### config.mk
export PLATFORM = ihp-sg13g2
export DESIGN_NAME = dac_output_sequencer
export DESIGN_NICKNAME = d
export VERILOG_FILES = /design/src/rtl/dac_output_sequencer.sv
export SDC_FILE = /design/constraint.sdc
export NUM_CORES = 1
export LEC_CHECK = 0
export BUFFER_PORTS_ARGS = -buffer_cell sg13g2_buf_2
export CAP_MARGIN = 25
export CORE_AREA = 35 35 223 208
export DETAILED_ROUTE_END_ITERATION = 8
export DIE_AREA = 0 0 258 243
export GPL_ROUTABILITY_DRIVEN = 0
export PLACE_DENSITY = 0.8
export SYNTH_ARGS = -nofsm -noshare
export SYNTH_HDL_FRONTEND = slang
export SYNTH_SLANG_ARGS = --single-unit
### constraint.sdc
create_clock -name clk -period 3.8 [get_ports clk]
set_input_delay 0 -clock clk [delete_from_list [all_inputs] [get_ports clk]]
set_output_delay 0 -clock clk [all_outputs]
set_load 0.05 [all_outputs]
### src/rtl/dac_output_sequencer.sv
// Output sequencer in front of the DAC formatter: selects DUC samples, mute or a sawtooth,
// ramps the gain linearly on every enable/disable and counts stream underflows.
module dac_output_sequencer #(
  parameter int DW         = 14,
  parameter int RAMP_SHIFT = 8,
  parameter int CNT_W      = 16
) (
  input  logic             clk,
  input  logic             rst,
  input  logic             en,
  input  logic             test_en,
  input  logic [DW-1:0]    test_step,
  input  logic [DW-1:0]    s_data,
  input  logic             s_valid,
  output logic             s_ready,
  output logic [DW-1:0]    dac_data,
  output logic             dac_valid,
  output logic [2:0]       state,
  output logic [CNT_W-1:0] underflow_cnt,
  input  logic             cnt_clr
);

  typedef enum logic [2:0] {
    ST_MUTE      = 3'd0,
    ST_RAMP_UP   = 3'd1,
    ST_RUN       = 3'd2,
    ST_RAMP_DOWN = 3'd3,
    ST_TEST      = 3'd4
  } state_e;

  localparam int GW = RAMP_SHIFT + 1;
  localparam int PW = DW + GW + 1;
  localparam logic [GW-1:0]    G_FULL  = {1'b1, {RAMP_SHIFT{1'b0}}};
  localparam logic [GW-1:0]    G_ONE   = GW'(1);
  localparam logic [CNT_W-1:0] CNT_ONE = CNT_W'(1);

  state_e           state_q, state_d;
  logic [GW-1:0]    gain_q, gain_d;
  logic [DW-1:0]    acc_q, acc_d;
  logic [DW-1:0]    dac_data_q, dac_data_d;
  logic             dac_valid_q;
  logic [CNT_W-1:0] cnt_q, cnt_d;

  logic             ramping;
  logic             underflow;
  logic             abort;
  logic [GW-1:0]    gain_inc;
  logic [DW-1:0]    sample;
  logic signed [PW-1:0] sample_ext, gain_ext, product;

  assign ramping   = (state_q == ST_RAMP_UP) || (state_q == ST_RUN) || (state_q == ST_RAMP_DOWN);
  assign underflow = ramping && !s_valid;
  assign abort     = !en || test_en;
  assign gain_inc  = gain_q + G_ONE;
  assign sample    = s_valid ? s_data : '0;

  // Signed sample times zero-extended gain; the arithmetic shift gives floor rounding.
  always_comb begin
    sample_ext = {{(PW-DW){sample[DW-1]}}, sample};
    gain_ext   = {{(PW-GW){1'b0}}, gain_q};
    product    = sample_ext * gain_ext;
  end

  always_comb begin
    dac_data_d = '0;
    unique case (state_q)
      ST_MUTE: dac_data_d = '0;
      ST_TEST: dac_data_d = acc_q;
      default: dac_data_d = DW'(product >>> RAMP_SHIFT);
    endcase
  end

  always_comb begin
    cnt_d = cnt_q;
    if (cnt_clr)                       cnt_d = '0;
    else if (underflow && !(&cnt_q))   cnt_d = cnt_q + CNT_ONE;
  end

  // NOTE: every next-state variable gets a default first so no path can infer a latch.
  always_comb begin
    state_d = state_q;
    gain_d  = gain_q;
    acc_d   = acc_q;
    unique case (state_q)
      ST_MUTE: begin
        gain_d = '0;
        acc_d  = '0;
        if (test_en) state_d = ST_TEST;
        else if (en) state_d = ST_RAMP_UP;
      end
      ST_RAMP_UP: begin
        if (abort) begin
          // Reverse from the gain reached so far; at zero gain there is nothing to ramp down.
          state_d = (gain_q == '0) ? ST_MUTE : ST_RAMP_DOWN;
        end else begin
          gain_d = gain_inc;
          if (gain_inc == G_FULL) state_d = ST_RUN;
        end
      end
      ST_RUN: begin
        gain_d = G_FULL;
        if (abort) state_d = ST_RAMP_DOWN;
      end
      ST_RAMP_DOWN: begin
        gain_d = gain_q - G_ONE;
        if (gain_q <= G_ONE) begin
          gain_d  = '0;
          state_d = ST_MUTE;
        end
      end
      ST_TEST: begin
        acc_d = acc_q + test_step;
        if (!test_en) begin
          acc_d   = '0;
          state_d = ST_MUTE;
        end
      end
      default: begin
        gain_d  = '0;
        acc_d   = '0;
        state_d = ST_MUTE;
      end
    endcase
  end

  // NOTE: sequential state uses non-blocking assignments only, so all flops update together.
  always_ff @(posedge clk) begin
    if (rst) begin
      state_q     <= ST_MUTE;
      gain_q      <= '0;
      acc_q       <= '0;
      dac_data_q  <= '0;
      dac_valid_q <= 1'b0;
      cnt_q       <= '0;
    end else begin
      state_q     <= state_d;
      gain_q      <= gain_d;
      acc_q       <= acc_d;
      dac_data_q  <= dac_data_d;
      dac_valid_q <= 1'b1;
      cnt_q       <= cnt_d;
    end
  end

  // Ready is low only while reset is held; otherwise every sample is taken.
  assign s_ready       = ~rst;
  assign dac_data      = dac_data_q;
  assign dac_valid     = dac_valid_q;
  assign state         = state_q;
  assign underflow_cnt = cnt_q;

endmodule

[Word-level counts from Yosys, hierarchy flattened]
Index checks and enable logic that the tools add are counted.
Operators by class
  bitwise operators: 2
  reduce and logical (&&, ||, !) cells: 15
  $lt $le $gt $ge: 1
  $add $sub $neg: 4
  divide/modulo/power cells: 0
  multiply operators: 1
  muxes and demuxes: 17
  eq/ne operators: 11
  shifts and indexed selects: 0
Operator list (number)
  $pmux 14 s2: 2
  $pmux 9 s4: 1
  $mux 14: 2
  $mul 14x10->22: 1
  $mux 3: 7
  $mux 9: 2
  $add 16x1->16 const B: 1
  $reduce_and 16->1: 1
  $pmux 3 s5: 1
  $add 14x14->14: 1
  $add 9x1->9 const B: 1
  $eq 9x9->1 const B: 1
  $le 9x1->1 const B: 1
  $logic_not 9->1: 1
  $sub 9x1->9 const B: 1
  $eq 3x2->1 const B: 2
  $ne 2x2->1 const B: 3
  $reduce_and 5->1: 1
  $eq 3x1->1 const B: 1
  $eq 3x3->1 const B: 1
  $logic_not 1->1: 3
  $logic_not 3->1: 1
  $logic_or 1x1->1: 3
  $ne 3x2->1 const B: 1
  9 further kinds: 11
Word-level totals
  bits in writable memories: 0
  flip-flop bits (word level): 57
  bits in read-only memories: 0
  memories: 0
  logic and storage cells: 57
  bits in latches: 0
  output and inout port bits: 35
  bits of input ports: 34

[Longest topological paths before layout]
  depth after elaboration: 5
  depth in mapped cells: 32
  depth with buffers taken out: 23

[Least setup slack after synthesis]
No wires, ideal clock.
  path type: register to register
  start point: reg gain_q[2]
  end point: reg dac_data_q[13] (netlist: dac_data[13])
  setup slack: 249 ps
  period minus slack after synthesis: 3551 ps
  required time: 3677 ps
  buffers on the path: 7
  stages on the path, launching flop included: 31
  arrival time: 3428 ps
  library setup time: 123 ps
  path through: dfrbpq_1 > buf_4 > buf_8 > nand4_1 > and2_1 > a21o_1 > buf_1 > xnor2_1 > mux2_1 > xnor2_1 > xnor2_1 > mux2_1 > a221oi_1 > buf_1 > a221oi_1 > or4_2 > nand4_1 > nand4_1 > a21oi_2 > a21o_1 > buf_4 > nand4_1 > a21o_1 > buf_4 > or2_1 > buf_8 > o21ai_1 > o21ai_1 > a21oi_1 > xnor2_1 > o21ai_1
Between the ends
  cells in the longest elaborated chain, start to end: 2
Ends and longest elaborated chain
  from (decl): line 38  | logic [GW-1:0] gain_q, gain_d;
  from (signal assigned): line 137  | gain_q <= gain_d;
  $mul 14x10->22: line 61  | product = sample_ext * gain_ext;
  $pmux 14 s2: line 66  | unique case (state_q)
  to (signal assigned): line 139  | dac_data_q <= dac_data_d;
  to (decl): line 40  | logic [DW-1:0] dac_data_q, dac_data_d;
No other way between the ends.
A chain may end at the register's enable or synchronous reset.

[Worst setup path in the final report]
  start point: reg gain_q[3]
  end point: reg dac_data_q[12] (netlist: dac_data[12])
The elaborated chain is that of the path after synthesis.

==> impl_results.md <==
- Psw: just under 0.9 mW
- Metal3 routed WL: around 19 mm
- Clk pwr share: 32.2%
- Endpoints failing hold: 0
- Netlist cell types: 37
- Peak supply drop: 7.377 mV
- # nets final: ~1900
- Reg2reg end: dac_data[12]
- Cell depth of the worst flop-to-flop path: 26
- Ys Warns: 1
- Total congestion overflow: 0
- Area growth, synth to finish: 10.68%
- Setup crit start: gain_q[3]
- DRT Pass-1 Iters: 5
- Worst-Skew Late Latency: ~0.30 ns
- Non-Filler Instances: approximately 1800
- Vias in the first global route: roughly 11000
- Tapcells: 0
- Pwr dens: 133.6 nW/um2
- H-tree levels: 4
- CP max stage delay: 0.24 ns
- RSZ-0062 raised after global routing: true
- CP max stage cell: o21ai_1
- Pleak: 818.5 nW
- Initial antenna violation count: 0
- Mapped Cells: roughly 1600
- Max Fclk: between 200 and 300 MHz
- Crit share post-route: 100.8%
- Clock Tree Root: buf_8
- Die ar.: roughly 63000 um2
- HPWL Detailed: between 30 and 40 mm
- First-iteration detailed-routing DRC count: approximately 780
- Starting density of the core: between 50% and 60%
- Total core area: between 30000 and 40000 um2
- CTS Sinks: 57
- Cell Area, Placed: approximately 19000 um2
- Synth Register Bits: 57
- Failing checks: fanout limit, setup timing
- Mean post-synth cell area: approximately 11 um2
- First-pass GRT wire length: roughly 67 mm
- Input/output buffers: between 60 and 70
- Crit end category: flop
- Design area: roughly 20000 um2
- Post-synth top area cell: dfrbpq_1
- Routed Wire Length: about 43 mm
- Max-slew violation count: 0
- Share of cells above drive strength 1: 9.349%
- Final Critical Period: 3.830 ns
- Sw Ratio: between 30% and 40%
- Most used flip-flop cell after synthesis: dfrbpq_1
- Post-route setup slack: -0.03050 ns
- I/O pin count: 69
- Via Count: between 10000 and 15000
- Vias per inst: around 6.4
- Width of the die: ~260 um
- ANT cells: 0
- Avg WL per Cell: between 20 and 25 um
- Worst R2R Start: gain_q[3]
- Critical path peak fanout: 6
- Largest net degree at the start of global routing: 17
- Layout Skew: around 0.022 ns
- Final setup fails: 1
- Sequential Power Share: between 30 and 40%
- Cells after DPL: 1728
- Cell family with most CP delay: compound AO/OA/AOI/OAI gates
- All-Layer GR Usage: between 8 and 9%
- Die Ht: between 200 and 250 um
- Tightest Hold Check Type: in2reg
- Max-fanout violation count: 1
- Top-area cell type share of the netlist area: between 10% and 20%
- Critical Path AT: approximately 4.0 ns
- Post-Syn Area: between 15000 and 20000 um2
- FP Rows: 45
- Combinational share of power: roughly 34%
- Antenna viol nets, final: 0
- Pre-CTS setup slack: -0.1089 ns
- Critical Path Sink: dac_data[12]
- CP required: about 4.0 ns
- Least-Margin Pin Slew: ~0.39 ns
- TritonCTS clock tree: done
- Slew headroom: a little over four fifths
- Post-route DRC: 0
- Status: finished, violations left
- Metal2 WL: 20.97 mm
- Setup CP Type: reg2reg
- Routed Metal4 length: approximately 2.8 mm
- Critical Path Source Type: flop
- Cell-internal power: about 1.9 mW
- Clk slew on worst S/H paths: 0.03 ns
- Critical path depth: 26
- Bufs and invs on worst path: 4
- Fill cell count: between 1500 and 2000
- Sequential element share of the synthesized area: between 15 and 20%
- Max-cap violations: 0
- Total power draw: 2.744 mW
- Max clock buf depth: 2
- CTS buffer count: 17
- Top cells by area, synth: dfrbpq_1, xnor2_1, nand2_1, o21ai_1, nor2_1
- Reg2Reg Setup Slack: -0.03 ns
- Highest metal used: Metal5
==> worst min path at each step <==
stage	startpoint	endpoint	cells after the start
2_1_floorplan	test_step[13]	acc_q[13]	2
3_3_place_gp	rst	acc_q[5]	2
3_5_place_dp	rst	acc_q[10]	2
4_1_cts	test_step[5]	acc_q[5]	5
5_1_grt	test_step[2]	acc_q[2]	5
6_report	test_step[10]	acc_q[10]	5
==> metal layers <==
| layer | up-vias | GRT usage [%] |
|---|---|---|
| Metal1 | 5844 | - |
| Metal2 | 5258 | 21.32 |
| Metal3 | 563 | 13.94 |
| Metal4 | 4 | 0.1786 |
| Metal5 | - | 0 |
==> final cells by class <==
cell class	instances	area, um2	area share (%)
clock buffers	17	749.3	3.649
clock inverters	7	38.10	0.1855
inverters	38	208.7	1.016
multi-input cells	1350	13690	66.68
flip-flops and latches	57	2801	13.64
tie cells	57	413.7	2.014
repair buffers	303	2633	12.82
==> power groups by stage <==
stage	Sequential, mW	Combinational [mW]	Clock, mW
2_1_floorplan	0.977	0.647	0
3_3_place_gp	0.926	0.864	0
3_5_place_dp	0.927	0.881	0
4_1_cts	0.921	0.913	0.896
5_1_grt	0.926	1.04	0.932
6_report	0.922	0.939	0.883
==> sequential cells by signal, indices dropped and copies added, names as in the netlist <==
register and flops:
acc_q 14, dac_data 14, dac_valid 1, gain_q 9, state 3, underflow_cnt 16
==> cells in the mapped netlist (41+ instances only) <==
cell and number:
xor2_1 70, dfrbpq_1 57, xnor2_1 141, nand2_1 230, a21o_1 52, a21oi_1 115, o21ai_1 155, and2_1 58
nor3_1 45, buf_1 108, nand3_1 62, nor2_1 162, a22oi_1 41
==> logic make-up (layout without fill, tap and decap cells) <==
kind of cell,after synthesis,count (layout),synth area share [%]
mux,26,26,2.543
compound gates,386,386,20.96
xor+xnor,211,211,16.51
other cells,1,57,0.03912
buf+inv,226,365,11.72
flops,57,57,15.05
simple gates,727,727,33.19
==> metrics by stage <==
step	TNS [ns]	util (%)	hold slack, ns
after floorplan	0	-	0.1611
after global placement	0	59.01	0.1388
after detailed placement	-0.1839	59.01	0.1459
after CTS	0	63.31	0.002026
after global routing	-0.3746	64.33	0.03715
final	-0.03050	64.33	0.03120
==> worst min-delay path, cell delays in order <==
cell and delay, ns:
buf_2 0.07, xnor2_1 0.09, nor3_1 0.04, a21oi_1 0.06, nor2_1 0.03
==> cell usage in the layout (no fill, tap or decap), types with 13 or more instances in the layout <==
master,instances
a21o_1,50
a21oi_1,109
a221oi_1,22
a22oi_1,41
and2_1,58
and3_1,13
buf_1,176
buf_16,16
buf_2,105
dfrbpq_1,52
inv_1,44
mux2_1,25
nand2_1,222
nand2_2,13
nand2b_1,33
nand3_1,62
nand4_1,35
nor2_1,160
nor2b_1,22
nor3_1,43
o21ai_1,155
or2_1,22
tiehi,57
xnor2_1,141
xor2_1,70
==> what timing repair did <==
item | in CTS | in global routing
endpoints found under the setup margin | 2 | 4
hold buffers | 11 | 0
hold endpoints to repair | 14 | 0
setup buffers | 39 | 27
pin swaps | 47 | 67
gates resized for setup | 27 | 27
(Power assumes the default switching activity.)
